## config.mk

```make
export PLATFORM = asap7
export DESIGN_NAME = rv_alu_decoder
export DESIGN_NICKNAME = d
export VERILOG_FILES = /design/src/rtl/rv_alu_pkg.sv /design/src/rtl/rv_alu_dec_comb.sv /design/src/rtl/rv_alu_decoder.sv
export SDC_FILE = /design/constraint.sdc
export NUM_CORES = 1
export LEC_CHECK = 0
export ABC_AREA = 1
export BUFFER_PORTS_ARGS = -buffer_cell BUFx4_ASAP7_75t_R
export CORE_MARGIN = 0.5
export CORE_UTILIZATION = 58
export CORNER = BC
export DETAILED_ROUTE_END_ITERATION = 10
export HOLD_SLACK_MARGIN = 3.0
export PLACE_DENSITY = 0.88
export REMOVE_ABC_BUFFERS = 1
export SLEW_MARGIN = 20
export SYNTH_ARGS = -nofsm -noshare
export SYNTH_HDL_FRONTEND = slang
export SYNTH_SLANG_ARGS = --single-unit
export TNS_END_PERCENT = 10
```

## constraint.sdc

```tcl
# times in ps, capacitances in fF
create_clock -name clk -period 310 [get_ports clk]
set_input_delay 46.5 -clock clk [delete_from_list [all_inputs] [get_ports clk]]
set_output_delay 46.5 -clock clk [all_outputs]
set_load 10 [all_outputs]
```

## src/rtl/rv_alu_pkg.sv

```systemverilog
// -----------------------------------------------------------------------------
// rv_alu_pkg
// Shared RV32I constants for the ALU decoder and the ALU itself: major opcodes,
// funct3/funct7 field values, the 5-bit ALU operation codes and the decoded
// bundle that travels from the decoder to the ALU stage.
// -----------------------------------------------------------------------------
package rv_alu_pkg;

   localparam logic [6:0] OPC_OP     = 7'b0110011;  // register-register
   localparam logic [6:0] OPC_OP_IMM = 7'b0010011;  // register-immediate

   localparam logic [2:0] F3_ADD_SUB = 3'b000;
   localparam logic [2:0] F3_SLL     = 3'b001;
   localparam logic [2:0] F3_SLT     = 3'b010;
   localparam logic [2:0] F3_SLTU    = 3'b011;
   localparam logic [2:0] F3_XOR     = 3'b100;
   localparam logic [2:0] F3_SRL_SRA = 3'b101;
   localparam logic [2:0] F3_OR      = 3'b110;
   localparam logic [2:0] F3_AND     = 3'b111;

   localparam logic [6:0] F7_BASE = 7'b0000000;
   localparam logic [6:0] F7_ALT  = 7'b0100000;  // selects SUB / SRA / SRAI

   localparam int ALU_OP_N = 19;

   typedef enum logic [4:0] {
      ALU_ADD   = 5'd0,  ALU_ADDI  = 5'd1,  ALU_SUB   = 5'd2,  ALU_XOR   = 5'd3,
      ALU_XORI  = 5'd4,  ALU_OR    = 5'd5,  ALU_ORI   = 5'd6,  ALU_AND   = 5'd7,
      ALU_ANDI  = 5'd8,  ALU_SLL   = 5'd9,  ALU_SLLI  = 5'd10, ALU_SRL   = 5'd11,
      ALU_SRLI  = 5'd12, ALU_SRA   = 5'd13, ALU_SRAI  = 5'd14, ALU_SLT   = 5'd15,
      ALU_SLTI  = 5'd16, ALU_SLTU  = 5'd17, ALU_SLTIU = 5'd18
   } alu_op_e;

   typedef struct packed {
      alu_op_e               alu_op;
      logic [ALU_OP_N-1:0]   alu_en;
      logic [4:0]            rs1;
      logic [4:0]            rs2;
      logic [4:0]            rd;
      logic [31:0]           imm;
      logic                  use_imm;
      logic                  illegal;
   } dec_t;

   function automatic logic [ALU_OP_N-1:0] alu_onehot(input alu_op_e op);
      return {{(ALU_OP_N-1){1'b0}}, 1'b1} << op;
   endfunction

endpackage

```

## src/rtl/rv_alu_dec_comb.sv

```systemverilog
// -----------------------------------------------------------------------------
// rv_alu_dec_comb
// Purely combinational RV32I ALU-instruction decoder.
//   instr  in   32  instruction word
//   dec    out  dec_t  decoded bundle (op, one-hot enable, register fields,
//                      immediate, immediate select, illegal flag)
// Unsupported words produce illegal=1 with op/enable/immediate/use_imm all 0;
// the register fields are always the raw instruction slices.
// -----------------------------------------------------------------------------
module rv_alu_dec_comb
   import rv_alu_pkg::*;
(
   input  logic [31:0] instr,
   output dec_t        dec
);

   logic [6:0]  opcode;
   logic [2:0]  f3;
   logic [6:0]  f7;
   alu_op_e     op;
   logic        legal;
   logic        is_imm;
   logic [31:0] imm;

   assign opcode = instr[6:0];
   assign f3     = instr[14:12];
   assign f7     = instr[31:25];

   always_comb begin
      // NOTE: every variable gets a default first so no path through the case leaves a latch.
      op     = ALU_ADD;
      legal  = 1'b1;
      is_imm = 1'b0;
      imm    = '0;
      case (opcode)
         OPC_OP: begin
            if (f7 == F7_BASE) begin
               case (f3)
                  F3_ADD_SUB: op = ALU_ADD;
                  F3_SLL:     op = ALU_SLL;
                  F3_SLT:     op = ALU_SLT;
                  F3_SLTU:    op = ALU_SLTU;
                  F3_XOR:     op = ALU_XOR;
                  F3_SRL_SRA: op = ALU_SRL;
                  F3_OR:      op = ALU_OR;
                  F3_AND:     op = ALU_AND;
               endcase
            end else if (f7 == F7_ALT && f3 == F3_ADD_SUB) begin
               op = ALU_SUB;
            end else if (f7 == F7_ALT && f3 == F3_SRL_SRA) begin
               op = ALU_SRA;
            end else begin
               legal = 1'b0;
            end
         end
         OPC_OP_IMM: begin
            is_imm = 1'b1;
            imm    = {{20{instr[31]}}, instr[31:20]};
            case (f3)
               F3_ADD_SUB: op = ALU_ADDI;
               F3_SLT:     op = ALU_SLTI;
               F3_SLTU:    op = ALU_SLTIU;
               F3_XOR:     op = ALU_XORI;
               F3_OR:      op = ALU_ORI;
               F3_AND:     op = ALU_ANDI;
               F3_SLL: begin
                  // Shifts carry a 5-bit shamt; the upper bits are a funct7 qualifier.
                  op    = ALU_SLLI;
                  imm   = {27'b0, instr[24:20]};
                  legal = (f7 == F7_BASE);
               end
               F3_SRL_SRA: begin
                  imm = {27'b0, instr[24:20]};
                  if (f7 == F7_BASE)     op = ALU_SRLI;
                  else if (f7 == F7_ALT) op = ALU_SRAI;
                  else                   legal = 1'b0;
               end
            endcase
         end
         default: legal = 1'b0;
      endcase

      dec.alu_op  = legal ? op : ALU_ADD;
      dec.alu_en  = legal ? alu_onehot(op) : '0;
      dec.rs1     = instr[19:15];
      dec.rs2     = instr[24:20];
      dec.rd      = instr[11:7];
      dec.imm     = legal ? imm : '0;
      dec.use_imm = legal && is_imm;
      dec.illegal = !legal;
   end

endmodule

```

## src/rtl/rv_alu_decoder.sv

```systemverilog
// -----------------------------------------------------------------------------
// rv_alu_decoder
// Registered RV32I ALU decoder stage with valid/ready handshakes on both sides.
//   clk        in   rising-edge clock
//   rst        in   asynchronous active-high reset
//   flush      in   synchronous kill: empties the stage, drops the input word
//   in_valid   in   / in_ready out / in_instr in[32]   upstream handshake
//   out_valid  out  / out_ready in                     downstream handshake
//   out_alu_op[5], out_alu_en[19], out_rs1/rs2/rd[5], out_imm[32],
//   out_use_imm, out_illegal                           decoded bundle
// Build option DECODER_SKID_EN: two-entry skid buffer with a registered
// in_ready (skid slot empty), breaking the out_ready -> in_ready path.
// Without it a single output register is used and
// in_ready = !out_valid || out_ready. Latency is one cycle in both builds.
// -----------------------------------------------------------------------------
module rv_alu_decoder
   import rv_alu_pkg::*;
(
   input  logic        clk,
   input  logic        rst,
   input  logic        flush,
   input  logic        in_valid,
   output logic        in_ready,
   input  logic [31:0] in_instr,
   output logic        out_valid,
   input  logic        out_ready,
   output logic [4:0]  out_alu_op,
   output logic [18:0] out_alu_en,
   output logic [4:0]  out_rs1,
   output logic [4:0]  out_rs2,
   output logic [4:0]  out_rd,
   output logic [31:0] out_imm,
   output logic        out_use_imm,
   output logic        out_illegal
);

   dec_t dec;
   dec_t out_q;
   logic out_valid_q;
   logic accept;

   rv_alu_dec_comb u_dec (
      .instr (in_instr),
      .dec   (dec)
   );

`ifdef DECODER_SKID_EN
   dec_t skid_q;
   logic skid_valid_q;
   logic rdy_q;
   dec_t out_d;
   dec_t skid_d;
   logic out_valid_d;
   logic skid_valid_d;

   assign in_ready = rdy_q;
   assign accept   = in_valid && rdy_q && !flush;

   always_comb begin
      out_d        = out_q;
      out_valid_d  = out_valid_q;
      skid_d       = skid_q;
      skid_valid_d = skid_valid_q;
      if (flush) begin
         out_valid_d  = 1'b0;
         skid_valid_d = 1'b0;
      end else if (!out_valid_q || out_ready) begin
         // Output slot frees: the older skid word goes first to keep order.
         if (skid_valid_q) begin
            out_d        = skid_q;
            out_valid_d  = 1'b1;
            skid_valid_d = 1'b0;
         end else begin
            out_valid_d = accept;
            if (accept) out_d = dec;
         end
      end else if (accept) begin
         // Output stalled: park the word accepted under the registered ready.
         skid_d       = dec;
         skid_valid_d = 1'b1;
      end
   end

   always_ff @(posedge clk or posedge rst) begin
      if (rst) begin
         // NOTE: the payload registers are reset as well, because the outputs must read zero while rst is held.
         out_q        <= '0;
         out_valid_q  <= 1'b0;
         skid_q       <= '0;
         skid_valid_q <= 1'b0;
         rdy_q        <= 1'b0;
      end else begin
         // NOTE: state uses non-blocking assignments so every register samples pre-edge values.
         out_q        <= out_d;
         out_valid_q  <= out_valid_d;
         skid_q       <= skid_d;
         skid_valid_q <= skid_valid_d;
         rdy_q        <= !skid_valid_d;
      end
   end
`else
   // rst gates in_ready so nothing is offered upstream while the stage is held.
   assign in_ready = !rst && (!out_valid_q || out_ready);
   assign accept   = in_valid && in_ready && !flush;

   always_ff @(posedge clk or posedge rst) begin
      if (rst) begin
         out_q       <= '0;
         out_valid_q <= 1'b0;
      end else if (flush) begin
         out_valid_q <= 1'b0;
      end else if (!out_valid_q || out_ready) begin
         out_valid_q <= accept;
         if (accept) out_q <= dec;
      end
   end
`endif

   assign out_valid   = out_valid_q;
   assign out_alu_op  = out_q.alu_op;
   assign out_alu_en  = out_q.alu_en;
   assign out_rs1     = out_q.rs1;
   assign out_rs2     = out_q.rs2;
   assign out_rd      = out_q.rd;
   assign out_imm     = out_q.imm;
   assign out_use_imm = out_q.use_imm;
   assign out_illegal = out_q.illegal;

endmodule

```

## asap7_excerpts/config.mk

```make
# Excerpt of asap7/config.mk
# A value set with ?= is a default, which the design's own settings replace.
export DONT_USE_CELLS          = *x1p*_ASAP7* *xp*_ASAP7*
export DONT_USE_CELLS          += SDF* ICG*
export IO_PLACER_H             ?= M4
export IO_PLACER_V             ?= M5
export PLACE_DENSITY ?= 0.60
export MIN_ROUTING_LAYER       ?= M2
export MIN_CLK_ROUTING_LAYER   ?= M4
export MAX_ROUTING_LAYER       ?= M7
```

## asap7_excerpts/tech.lef

```lef
# Excerpt of asap7/lef/asap7_tech_1x_201209.lef
LAYER M2
  TYPE ROUTING ;
  DIRECTION HORIZONTAL ;
  WIDTH 0.018 ;
  PITCH 0.045 0.036 ;
END M2
LAYER M3
  TYPE ROUTING ;
  DIRECTION VERTICAL ;
  PITCH 0.036 ;
  WIDTH 0.018 ;
END M3
LAYER M4
  TYPE ROUTING ;
  DIRECTION HORIZONTAL ;
  PITCH 0.048 ;
  WIDTH 0.024 ;
END M4
LAYER M5
  TYPE ROUTING ;
  DIRECTION VERTICAL ;
  PITCH 0.048 ;
  WIDTH 0.024 ;
END M5
LAYER M6
  TYPE ROUTING ;
  DIRECTION HORIZONTAL ;
  PITCH 0.064 ;
  WIDTH 0.032 ;
END M6
LAYER M7
  TYPE ROUTING ;
  DIRECTION VERTICAL ;
  PITCH 0.064 ;
  WIDTH 0.032 ;
  TYPE ROUTING ;
  DIRECTION VERTICAL ;
END M7
# Excerpt of asap7/lef/asap7sc7p5t_28_R_1x_220121a.lef
SITE asap7sc7p5t
  CLASS CORE ;
  SIZE 0.054 BY 0.270 ;
END asap7sc7p5t
```

## asap7_excerpts/setRC.tcl

```tcl
# Excerpt of asap7/setRC.tcl
# Resistance in kohm and capacitance in fF, per um of wire. Final timing uses extracted values instead.
set_layer_rc -layer M2 -resistance 4.62311E-02 -capacitance 1.84542E-01
set_layer_rc -layer M3 -resistance 3.63251E-02 -capacitance 1.53955E-01
set_layer_rc -layer M4 -resistance 2.03083E-02 -capacitance 1.89434E-01
set_layer_rc -layer M5 -resistance 1.93005E-02 -capacitance 1.71593E-01
set_layer_rc -layer M6 -resistance 1.18619E-02 -capacitance 1.76146E-01
set_layer_rc -layer M7 -resistance 1.25311E-02 -capacitance 1.47030E-01
set_wire_rc -signal -resistance 3.23151E-02 -capacitance 1.73323E-01
set_wire_rc -clock -resistance 5.13971E-02 -capacitance 1.44549E-01
```

## asap7_excerpts/cells.lib

```liberty
/* Excerpt of the cell library that the flow read, with its values unchanged. It holds, for a
   selection of cell families, the type with the most total area after synthesis of the first run.
   It also covers part of the worst setup path after layout of the first run. Some of that path's
   arcs have their delay table, with only the index points near the path's slews and loads. The
   other tables are samples, cut to their first index points. Units and nominal conditions, the same
   in each file, are given once. Other cells, attributes and tables are omitted. */
/* asap7/lib/NLDM/asap7sc7p5t_INVBUF_RVT_FF_nldm_220122.lib.gz */
library (asap7sc7p5t_INVBUF_RVT_FF_nldm_211120) {
  delay_model : table_lookup;
  capacitive_load_unit (1,ff);
  leakage_power_unit : "1pW";
  time_unit : "1ps";
  voltage_unit : "1V";
  input_threshold_pct_fall : 50;
  input_threshold_pct_rise : 50;
  nom_temperature : 0;
  nom_voltage : 0.77;
  output_threshold_pct_fall : 50;
  output_threshold_pct_rise : 50;
  slew_lower_threshold_pct_fall : 10;
  slew_lower_threshold_pct_rise : 10;
  slew_upper_threshold_pct_fall : 90;
  slew_upper_threshold_pct_rise : 90;
  operating_conditions (PVT_0P77V_0C) {
    process : 1;
    temperature : 0;
    voltage : 0.77;
  }
  lu_table_template (delay_template_7x7_x1) {
    variable_1 : input_net_transition;
    variable_2 : total_output_net_capacitance;
  }
  cell (BUFx6f_ASAP7_75t_R) {
    area : 0.1458;
    pin (Y) {
      direction : output;
      function : "A";
      max_capacitance : 184.32;
      timing () {
        related_pin : "A";
        timing_sense : positive_unate;
        timing_type : combinational;
        cell_fall (delay_template_7x7_x1) {
          index_1 ("10, 20, 40");
          index_2 ("23.04, 46.08, 92.16");
          values ( \
            "22.5971, 31.841, 50.0699", \
            "25.6444, 34.9128, 53.1437", \
            "30.38, 39.6808, 57.9089" \
          );
        }
      }
    }
    pin (A) {
      direction : input;
      capacitance : 1.33316;
    }
  }
}
/* asap7/lib/NLDM/asap7sc7p5t_OA_RVT_FF_nldm_211120.lib.gz */
library (asap7sc7p5t_OA_RVT_FF_nldm_211120) {
  lu_table_template (delay_template_7x7_x1) {
    variable_1 : input_net_transition;
    variable_2 : total_output_net_capacitance;
  }
  cell (OAI21x1_ASAP7_75t_R) {
    area : 0.11664;
    leakage_power () {
      value : 91.5746;
    }
    pin (Y) {
      direction : output;
      function : "(!A1 * !A2) + (!B)";
      max_capacitance : 46.08;
      timing () {
        related_pin : "A1";
        timing_sense : negative_unate;
        timing_type : combinational;
        cell_rise (delay_template_7x7_x1) {
          index_1 ("20, 40, 80");
          index_2 ("0.72, 1.44, 2.88, 5.76, 11.52, 23.04");
          values ( \
            "11.6419, 13.9745, 17.9575, 25.3339, 39.8842, 68.9281", \
            "15.0582, 18.0923, 23.2044, 31.831, 46.4458, 75.3441", \
            "19.9028, 23.8258, 30.5066, 41.588, 58.9753, 88.3953" \
          );
        }
      }
    }
    pin (A1) {
      direction : input;
      capacitance : 1.23921;
    }
    pin (A2) {
      direction : input;
      capacitance : 1.07892;
    }
    pin (B) {
      direction : input;
      capacitance : 1.37889;
    }
  }
}
/* asap7/lib/NLDM/asap7sc7p5t_SIMPLE_RVT_FF_nldm_211120.lib.gz */
library (asap7sc7p5t_SIMPLE_RVT_FF_nldm_250407) {
  lu_table_template (delay_template_7x7) {
    variable_1 : input_net_transition;
    variable_2 : total_output_net_capacitance;
  }
  power_lut_template (power_template_7x7) {
    variable_1 : input_transition_time;
    variable_2 : total_output_net_capacitance;
  }
  cell (NAND2x1_ASAP7_75t_R) {
    area : 0.08748;
    cell_leakage_power : 73.0228;
    leakage_power () {
      value : 73.0228;
    }
    pin (Y) {
      direction : output;
      function : "(!A) + (!B)";
      max_capacitance : 46.08;
      internal_power () {
        related_pin : "B";
        rise_power (power_template_7x7) {
          index_1 ("5, 10");
          index_2 ("0.72, 1.44");
          values ( \
            "0.258992, 0.283162", \
            "0.236216, 0.257186" \
          );
        }
      }
    }
    pin (A) {
      direction : input;
      capacitance : 1.07898;
    }
    pin (B) {
      direction : input;
      capacitance : 1.08055;
    }
  }
  cell (NAND2x2_ASAP7_75t_R) {
    area : 0.1458;
    pin (Y) {
      direction : output;
      function : "(!A) + (!B)";
      max_capacitance : 92.16;
      timing () {
        related_pin : "B";
        timing_sense : negative_unate;
        timing_type : combinational;
        cell_fall (delay_template_7x7) {
          index_1 ("40, 80, 160");
          index_2 ("2.88, 5.76, 11.52, 23.04");
          values ( \
            "12.4305, 17.5801, 25.558, 38.0818", \
            "14.888, 21.7986, 32.4248, 48.6971", \
            "17.1735, 26.2761, 40.5253, 62.1803" \
          );
        }
      }
    }
    pin (A) {
      direction : input;
      capacitance : 2.09909;
    }
    pin (B) {
      direction : input;
      capacitance : 2.22176;
    }
  }
}
/* asap7/lib/NLDM/asap7sc7p5t_SEQ_RVT_FF_nldm_220123.lib */
library (asap7sc7p5t_SEQ_RVT_FF_nldm_220123) {
  lu_table_template (delay_template_7x7) {
    variable_1 : input_net_transition;
    variable_2 : total_output_net_capacitance;
  }
  power_lut_template (passive_power_template_7x1) {
    variable_1 : input_transition_time;
  }
  cell (DFFASRHQNx1_ASAP7_75t_R) {
    area : 0.37908;
    leakage_power () {
      value : 190.671;
    }
    pin (QN) {
      direction : output;
      function : "IQN";
      max_capacitance : 46.08;
      timing () {
        related_pin : "CLK";
        timing_sense : non_unate;
        timing_type : rising_edge;
        cell_rise (delay_template_7x7) {
          index_1 ("20, 40");
          index_2 ("2.88, 5.76");
          values ( \
            "50.5411, 60.2201", \
            "54.4694, 64.1477" \
          );
        }
      }
    }
    pin (CLK) {
      direction : input;
      capacitance : 0.503152;
      internal_power () {
        when : "(!D * !RESETN * !SETN * !QN)";
        rise_power (passive_power_template_7x1) {
          index_1 ("5, 10");
          values ( \
            "0.3345, 0.32966" \
          );
        }
      }
    }
    pin (D) {
      direction : input;
      capacitance : 0.623429;
    }
    pin (RESETN) {
      direction : input;
      capacitance : 0.802909;
    }
    pin (SETN) {
      direction : input;
      capacitance : 1.16446;
    }
    ff (IQN,IQNN) {
      clear : "!SETN";
      clocked_on : "CLK";
      next_state : "!D";
      preset : "!RESETN";
    }
  }
}
```

# Use of the excerpt's cells after synthesis of the first run
synth_cells_by_type:
  columns: ["cell", "count", "area_um2"]
  rows:
  - ["DFFASRHQNx1", 54, 20.470]
  - ["NAND2x1", 48, 4.199]
  - ["OAI21x1", 34, 3.966]
  - ["NAND2x2", 8, 1.166]
  - ["BUFx6f", 3, 0.437]
  - ["other types (20)", 222, 18.721]
  - ["total", 369, 48.960]

# Slew, load and delay along the final worst setup path of the first run
# Extracted parasitics: loads include the wires, and delays are computed at the effective capacitance, not at the whole load.
layout_launch:
  kind: "register -> register"
  launch_clk_at_ps: 42.8
layout_path_arcs:
  columns: ["cell", "pins", "edge_in_out", "input_wire_delay_ps", "input_slew_ps", "fanout", "output_load_fF", "arc_delay_ps"]
  rows:
  - ["DFFASRHQNx1", "CLK -> QN", "rise -> rise", 0.0, 35.1, 2, 2.92, 53.5]
  - ["NOR2x2", "A -> Y", "rise -> fall", 0.2, 27.9, 2, 3.09, 14.8]
  - ["NOR2x2", "B -> Y", "fall -> rise", 0.2, 16.3, 17, 14.47, 25.6]
  - ["NAND2x2", "B -> Y", "rise -> fall", 3.0, 49.4, 2, 3.46, 14.0]
  - ["BUFx6f", "A -> Y", "fall -> fall", 0.2, 19.4, 54, 49.78, 32.1]
  - ["OAI21x1", "A1 -> Y", "fall -> rise", 1.9, 52.1, 3, 5.96, 35.0]
  - ["NAND2x2", "B -> Y", "rise -> fall", 0.8, 48.1, 5, 7.01, 19.8]
  - ["OAI21x1", "A1 -> Y", "fall -> rise", 1.1, 28.8, 1, 0.71, 13.1]
layout_capture:
  arrival_ps: 258.2
  required_time_ps: 339.1
  path_slack_ps: 81.0

==> results of run 1 <==
[sequential cells by signal (all words and copies together) (netlist names)]
| signal | count |
|---|---|
| out_imm | 12 |
| out_rd | 5 |
| out_rs2 | 5 |
| out_alu_op | 5 |
| out_rs1 | 5 |
| out_illegal | 1 |
| out_use_imm | 1 |
| out_alu_en | 19 |
| out_valid | 1 |
[cells in the final DEF, fill, tap and decap left out]
cell	n
DFFASRHQNx1	54
OAI21x1	34
NOR2x1	20
AOI21x1	12
AND2x4	1
NAND3x1	7
AND3x1	15
OA21x2	1
NOR3x2	1
INVx2	3
NOR3x1	5
INVx4	2
BUFx4	111
NOR2x2	9
BUFx2	6
INVx1	67
BUFx6f	2
AO22x1	12
AND4x1	2
AND2x2	15
NAND2x2	8
NAND3x2	1
AO21x1	20
INVx3	3
TIEHIx1	54
NAND2x1	48
[path summary, 6_finish.rpt]
path                               start             end  slack (ps)  cells past startpoint
max                            out_valid  out_alu_en[14]          81                      7
min                                flush       out_valid          23                      3
max reg2reg                    out_valid  out_alu_en[14]          81                      7
min reg2reg                out_alu_op[4]   out_alu_op[4]          38                      1
max in group asynchronous            rst      out_imm[0]         190                      3
min in group asynchronous            rst       out_valid          41                      2
[cell families after synthesis]
logic type / count (synthesis) / share of synthesized area [%]
other: 1 / 0.0893
and+or+nand+nor: 132 / 28.4
buffers and inverters: 103 / 11.7
DFF: 54 / 41.8
AOI/OAI and AO/OA: 79 / 18.0
[power breakdown]
part	switching, W	total [W]	internal [W]
combinational	0.000114	0.000174	0.0000602
sequential	0.00000450	0.000186	0.000182
clock	0.0000838	0.000114	0.0000305
total	0.000202	0.000474	0.000272
[worst max-delay path: stages (launching register included)]
cell and delay (ps):
DFFASRHQNx1 54, NOR2x2 15, NOR2x2 26, NAND2x2 14, BUFx6f 32, OAI21x1 35, NAND2x2 20, OAI21x1 13
[area by class of cell]
type | instances | area (um^2) | share of cell area [%]
clock buffers | 6 | 0.437 | 0.694
clock inverters | 2 | 0.160 | 0.255
inverters | 73 | 3.34 | 5.30
multi-input cells | 211 | 22.7 | 36.0
flip-flops and latches | 54 | 20.5 | 32.5
well taps | 66 | 1.92 | 3.05
tie cells | 54 | 2.36 | 3.75
repair buffers | 113 | 11.6 | 18.4
[stage by stage]
step                      power [W]  TNS [ps]  std cells  hold WS (ps)
after floorplan            0.000308     -7273        392          37.1
after global placement     0.000364         0        571          38.3
after detailed placement   0.000365         0        571          38.5
after CTS                  0.000476         0        579          22.5
after global routing       0.000488         0        579          20.9
final                      0.000474         0        579          23.4
[metal layers]
layer | wire (um) | up-vias | GRT usage (%)
M1 | - | 1356 | -
M2 | 296 | 1817 | 25.4
M3 | 450 | 262 | 23.2
M4 | 108 | 69 | 2.30
M5 | 52 | 0 | 4.19
M6 | 0 | 0 | 0
M7 | 0 | - | 0
==> out/metrics.yaml, run 1 <==
setup_path:
  crit_path_end_kind: "register"
  crit_required_ps: 339
  cp.arrival_ps: 258
  path_max_fanout: 54
  start_kind: "register"
  crit_type: "register to register"
worst_hold_path:
  hold_path_class: "input port to register"
grt:
  first_global_vias: 3317
  grt_usage_pct: 11.3
  grt_first_pass_wirelength_um: 1480
  gr-total-overflow: 0
  grt_max_degree: 55
sta:
  setup_ws_ps: 81.0
  clock_skew_ps: 3.98
  max-slew-margin-rel_pct: 53.6
  slew_viol_final: 0
  period_needed_ps: 229
  rsz0062_at_grt: "false"
  setup-violations-final: 0
  fmax_ghz: 4.37
  worst_pin_slew_ps: 149
  finalCritPeriodShare_pct: 73.9
  finalHoldViolations: 0
cts:
  htreeDepth: 2
  hold_buffers: 0
  cts.sinks: 54
  cts_buffer_depth: 2
  clock_latency_ps: 43
  numCtsBuffers: 5
  clk_pin_slew_ps: 35
  cts_tree: "done"
  cts_resized: 0
  cts_root_buf: "BUFx2"
  cts_setup_buffers: 0
floorplanning:
  fp.dieH_um: 10.2
  start_util_pct: 60.2
  dieArea_um2: 104
  rows: 33
  core-area_um2: 81.3
  ios: 112
  dieWidth_um: 10.2
layout:
  drive_gt1_share_pct: 31.8
  area_growth_pct: 28.7
  n_fill_cell: 432
  final_util_pct: 77.5
  final_area_um2: 63.0
  diodes: 0
  finalNetCount: 549
synth:
  synth_top_area_share_pct: 41.8
  ys_warn_count: 1
  synth_ff_type: "DFFASRHQNx1"
  synth.avg_cell_area_um2: 0.133
  synthCells: 369
  ys_ff_latch: 54
  synth.most_common_cell: "INVx1"
  yosys-top-cells-count: "INVx1, DFFASRHQNx1, NAND2x1"
  synth.area.top_cells: "DFFASRHQNx1, NAND2x1, OAI21x1, INVx1, BUFx2"
  asyncSetResetFlopFracSynth_pct: 100
  syn-cell-area_um2: 49.0
  yosysUniqueCellTypes: 25
  ys_seq_area_share_pct: 41.8
  yosysTopAreaCell: "DFFASRHQNx1"
place:
  dpl.hpwl_um: 739
  pre_cts_slack_ps: 73.3
  gp_congestion: 0.566
  placed_area_um2: 62.4
  io_buffers: 111
drt:
  wirelength_um: 907
  first_pass_iters: 4
  wl_per_cell_um: 1.57
  route.detailed.drc: 0
  vias: 3504
  drt_iter0_markers: 79
  viasPerCell: 6.05
  drt.antenna.violating_nets: 0
flow_run:
  cap_violations: 0
power_and_ir_drop:
  p_leak_nw: 33.7
  power_density_nw_per_um2: 7530
  ir_worst_vdd_uv: 2960
run_status:
  status: "complete, no violations"
(Power assumes the default switching activity.)
==> run 2, diff against run 1 <==
--- a/config.mk
+++ b/config.mk
@@ -8,11 +8,11 @@
 export ABC_AREA = 1
 export BUFFER_PORTS_ARGS = -buffer_cell BUFx4_ASAP7_75t_R
 export CORE_MARGIN = 0.5
-export CORE_UTILIZATION = 58
+export CORE_UTILIZATION = 53
 export CORNER = BC
 export DETAILED_ROUTE_END_ITERATION = 10
 export HOLD_SLACK_MARGIN = 3.0
-export PLACE_DENSITY = 0.88
+export PLACE_DENSITY = 0.82
 export REMOVE_ABC_BUFFERS = 1
 export SLEW_MARGIN = 20
 export SYNTH_ARGS = -nofsm -noshare
==> constraint.sdc (replaced) <==
# times in ps, capacitances in fF
create_clock -name clk -period 230 [get_ports clk]
set_input_delay 34.5 -clock clk [delete_from_list [all_inputs] [get_ports clk]]
set_output_delay 34.5 -clock clk [all_outputs]
set_load 10 [all_outputs]
==> run 2 against run 1 <==
Sequential power grew 35%. Clock-buffer cell count is the same. Critical path depth shrank 3. Via count shrank 0.71%. Hold slack lost 8.5 ps. Largest power group unchanged. Clock skew shrank 1.4 ps. Sequential cell count is the same. Global-route usage shrank 0.93 points. Setup slack lost 63 ps. Largest cell class unchanged. Die area grew 8.5%. Design area grew 0.72%.
==> out/metrics.yaml, run 2 (synthesis results as in run 1) <==
setup_path:
  crit_type: "register to primary output"
  crit_required_ps: 196
  cp.arrival_ps: 178
  cpPeakStageDelay_ps: 53
  crit_path_end_kind: "primary output"
  timing.reg2reg.setup_slack_ps: 36
  cp_common_cell: "NOR2x2"
  path_max_fanout: 16
  critPathSlowestCell: "DFFASRHQNx1"
  critical_path.cell_chain: "NOR2x2, NOR2x2, BUFx3, BUFx4"
  start_kind: "register"
sta:
  period_needed_ps: 212
  worst_pin_slew_ps: 101
  slew_viol_final: 0
  setup-violations-final: 0
  max-slew-margin-rel_pct: 68.4
  clock_skew_ps: 2.57
  fmax_ghz: 4.71
  finalCritPeriodShare_pct: 92.3
  rsz0062_at_grt: "false"
  fin_hold_ws_ps: 14.9
  finalHoldViolations: 0
floorplanning:
  dieArea_um2: 113
  ios: 112
  start_util_pct: 54.2
  dieWidth_um: 10.6
  fp.dieH_um: 10.6
  rows: 35
  core-area_um2: 90.3
drt:
  drt_iter0_markers: 77
  wl_per_cell_um: 1.53
  viasPerCell: 5.93
  drt.antenna.violating_nets: 0
  wl_m3_um: 453
  wl_m4_um: 87
  first_pass_iters: 3
  wirelength_um: 901
  route.detailed.drc: 0
  vias: 3479
  m2Wirelength_um: 317
layout:
  largest_reg_flops: 19
  diodes: 0
  final_cell_mix: "BUFx4, INVx1, DFFASRHQNx1, TIEHIx1, NAND2x1"
  final_util_pct: 70.3
  final_area_um2: 63.5
  final_common_cell: "BUFx4"
  drive_gt1_share_pct: 32.3
  finalNetCount: 554
  area_growth_pct: 29.6
cts:
  clk_pin_slew_ps: 33
  cts_buffer_depth: 2
  cts_resized: 0
  numCtsBuffers: 5
  cts.sinks: 54
  cts_setup_buffers: 0
  htreeDepth: 2
  clock_latency_ps: 40
  hold_buffers: 0
  cts_root_buf: "BUFx2"
  cts_tree: "done"
grt:
  grt_max_degree: 44
  first_global_vias: 3344
  gr-total-overflow: 0
  grt_usage_pct: 10.3
  grt_first_pass_wirelength_um: 1520
place:
  placed_area_um2: 62.9
  gp_congestion: 0.549
  dpl.hpwl_um: 737
  io_buffers: 111
power_and_ir_drop:
  p_leak_nw: 34.0
  total_power_w: 0.000645
  power_density_nw_per_um2: 10200
  ir_worst_vdd_uv: 4140
flow_run:
  cap_violations: 0
worst_hold_path:
  hold_path_class: "input port to register"
run_status:
  status: "complete, no violations"
run 2: critical path, delay by kind of cell (launching register included):
kind / cells / cell delay, ps
flops: 1 / 53
buf+inv: 2 / 56
simple gates: 2 / 26
run 2: routing by layer:
| layer | global-route usage, % | share of wire [%] | up-vias |
|---|---|---|---|
| M1 | - | - | 1365 |
| M2 | 23.8 | 35 | 1835 |
| M3 | 21.2 | 50 | 214 |
| M4 | 2.44 | 9.7 | 65 |
| M5 | 3.13 | 4.7 | 0 |
| M6 | 0 | 0 | 0 |
| M7 | 0 | 0 | - |
run 2: path summary, 6_finish.rpt:
check | start | endpoint | cells past startpoint
worst max-delay path | out_valid | in_ready | 4
worst min-delay path | flush | out_valid | 3
worst max register to register | out_valid | out_imm[5] | 5
worst min register to register | out_alu_op[4] | out_alu_op[4] | 1
max in group asynchronous | rst | out_alu_en[3] | 3
min in group asynchronous | rst | out_alu_op[2] | 3
run 2: power by group:
group	internal, W	total, W	leakage [nW]	switching [W]
logic	0.0000822	0.000236	28.0	0.000154
registers	0.000245	0.000251	5.62	0.00000620
clock network	0.0000521	0.000158	0.419	0.000106
total	0.000379	0.000645	34.0	0.000266
run 2: through the flow:
stage | setup TNS [ps] | instances | setup slack (ps)
5_1_grt | 0 | 587 | 9.17
4_1_cts | 0 | 587 | 15.8
3_5_place_dp | 0 | 580 | 22.2
3_3_place_gp | 0 | 580 | 24.9
2_1_floorplan | -9658 | 392 | -451
6_report | 0 | 587 | 17.7
run 2: cell type report:
class	instances	area, um^2
sequential	54	20.5
timing repair buffer	118	11.9
tie	54	2.36
clock buffer	6	0.539
clock inverter	1	0.0729
fill	504	26.9
multi-input combinational	211	22.7
inverter	73	3.34
tap	70	2.04
==> run 3, diff against run 2 <==
--- a/config.mk
+++ b/config.mk
@@ -7,12 +7,14 @@
 export LEC_CHECK = 0
 export ABC_AREA = 1
 export BUFFER_PORTS_ARGS = -buffer_cell BUFx4_ASAP7_75t_R
+export CELL_PAD_IN_SITES_DETAIL_PLACEMENT = 2
+export CELL_PAD_IN_SITES_GLOBAL_PLACEMENT = 2
 export CORE_MARGIN = 0.5
-export CORE_UTILIZATION = 53
+export CORE_UTILIZATION = 33
 export CORNER = BC
 export DETAILED_ROUTE_END_ITERATION = 10
 export HOLD_SLACK_MARGIN = 3.0
-export PLACE_DENSITY = 0.82
+export PLACE_DENSITY = 0.81
 export REMOVE_ABC_BUFFERS = 1
 export SLEW_MARGIN = 20
 export SYNTH_ARGS = -nofsm -noshare
==> run 3 against run 2 <==
Clock-buffer cell count unchanged. Routed wire length increased by 20%. Via count increased by 0.11%. Setup slack got worse by 3.2 ps. Sequential cell count unchanged. Highest routed layer unchanged. Critical path type unchanged. Clock power increased by 21%.
==> out/metrics.yaml, run 3 (synthesis results as in run 1) <==
power_and_ir_drop:
  total_power_w: 0.000679
  combPwrFrac_pct: 34.9
  p_int_w: 0.000404
  p_leak_nw: 34.2
  ir_worst_vdd_uv: 3870
  power_density_nw_per_um2: 10600
  pwr-share-seq_pct: 36.9
  p_sw_w: 0.000276
  p_clk_share_pct: 28.2
  p_sw_share_pct: 40.6
sta:
  rsz0062_at_grt: "false"
  clock_skew_ps: 2.22
  finalCritPeriodShare_pct: 93.7
  fin_hold_ws_ps: 12.6
  worst_pin_slew_ps: 90.6
  finalHoldViolations: 0
  period_needed_ps: 215
  setup_ws_ps: 14.6
  fmax_ghz: 4.64
  slew_viol_final: 0
  setup-violations-final: 0
  max-slew-margin-rel_pct: 71.7
drt:
  wirelength_um: 1090
  drt.antenna.violating_nets: 0
  vias: 3483
  m2Wirelength_um: 438
  wl_per_cell_um: 1.79
  wl_m4_um: 58
  viasPerCell: 5.75
  drt_iter0_markers: 55
  route.detailed.drc: 0
  first_pass_iters: 3
  wl_m3_um: 547
layout:
  drive_gt1_share_pct: 32.4
  area_growth_pct: 31.1
  final_cell_mix: "BUFx4, INVx1, DFFASRHQNx1, TIEHIx1, NAND2x1"
  final_common_cell: "BUFx4"
  diodes: 0
  largest_reg_flops: 19
  final_util_pct: 44.7
  n_fill_cell: 956
  finalNetCount: 554
place:
  io_buffers: 111
  dpl.hpwl_um: 887
  pre_cts_slack_ps: 18.5
  gp_congestion: 0.548
grt:
  grt_usage_pct: 7.92
  gr-total-overflow: 0
  grt_max_degree: 38
  grt_first_pass_wirelength_um: 1790
  first_global_vias: 3616
floorplanning:
  dieWidth_um: 13.2
  rows: 44
  ios: 112
  fp.dieH_um: 13.2
  core-area_um2: 144
  start_util_pct: 34.1
  dieArea_um2: 174
worst_hold_path:
  hold_path_class: "input port to register"
setup_path:
  cp.arrival_ps: 181
  crit_path_end_kind: "primary output"
  path_max_fanout: 16
  start_kind: "register"
  crit_required_ps: 196
  crit_type: "register to primary output"
cts:
  numCtsBuffers: 5
  cts_buffer_depth: 2
  cts_resized: 0
  cts_root_buf: "BUFx4"
  hold_buffers: 0
  htreeDepth: 2
  cts.sinks: 54
  cts_tree: "done"
  cts_setup_buffers: 0
  clk_pin_slew_ps: 21
  clock_latency_ps: 43
flow_run:
  cap_violations: 0
run_status:
  status: "complete, no violations"
run 3: final cells by class:
class	instances	area [um^2]	area share [%]
Tie cell	54	2.36	3.68
Tap cell	88	2.57	4.00
Multi-Input combinational cell	211	22.7	35.4
Timing Repair Buffer	118	11.9	18.6
Clock buffer	6	0.685	1.07
Clock inverter	2	0.146	0.227
Inverter	73	3.34	5.20
Sequential cell	54	20.5	31.9
run 3: power by group through the flow:
stage,clock [W],combinational (W),sequential [W]
finish,0.000191,0.000237,0.000251
floorplan,0,0.000158,0.000258
CTS,0.000196,0.000239,0.000251
global route,0.000206,0.000246,0.000252
detailed placement,0,0.000238,0.000258
global placement,0,0.000236,0.000258
run 3: worst max-delay path, stage by stage (launching register included):
cell         delay, ps
DFFASRHQNx1         51
NOR2x2              15
NOR2x2              11
BUFx3               25
BUFx4               31
run 3: final timing paths:
check	cells past startpoint	startpoint	endpoint	slack [ps]
setup / recovery	4	out_valid	in_ready	15
hold / removal	3	flush	out_valid	13
setup reg to reg	9	out_valid	out_alu_op[3]	35
hold reg to reg	1	out_alu_op[4]	out_alu_op[4]	38
max in group asynchronous	3	rst	out_imm[8]	186
min in group asynchronous	3	rst	out_rd[2]	18
run 3: metrics by stage:
stage | instances | TNS (ps) | cell area (um^2)
floorplan | 392 | -9658 | 48.9
global placement | 598 | 0 | 63.4
detailed placement | 598 | 0 | 63.4
CTS | 606 | 0 | 64.2
global route | 606 | 0 | 64.2
finish | 606 | 0 | 64.2
run 3: layer usage:
metal  GRT usage, %  part of all wire, %
M4             1.74                  5.3
M6                0                    0
M2             17.8                   40
M7                0                    0
M5             2.44                  3.8
M3             16.5                   50
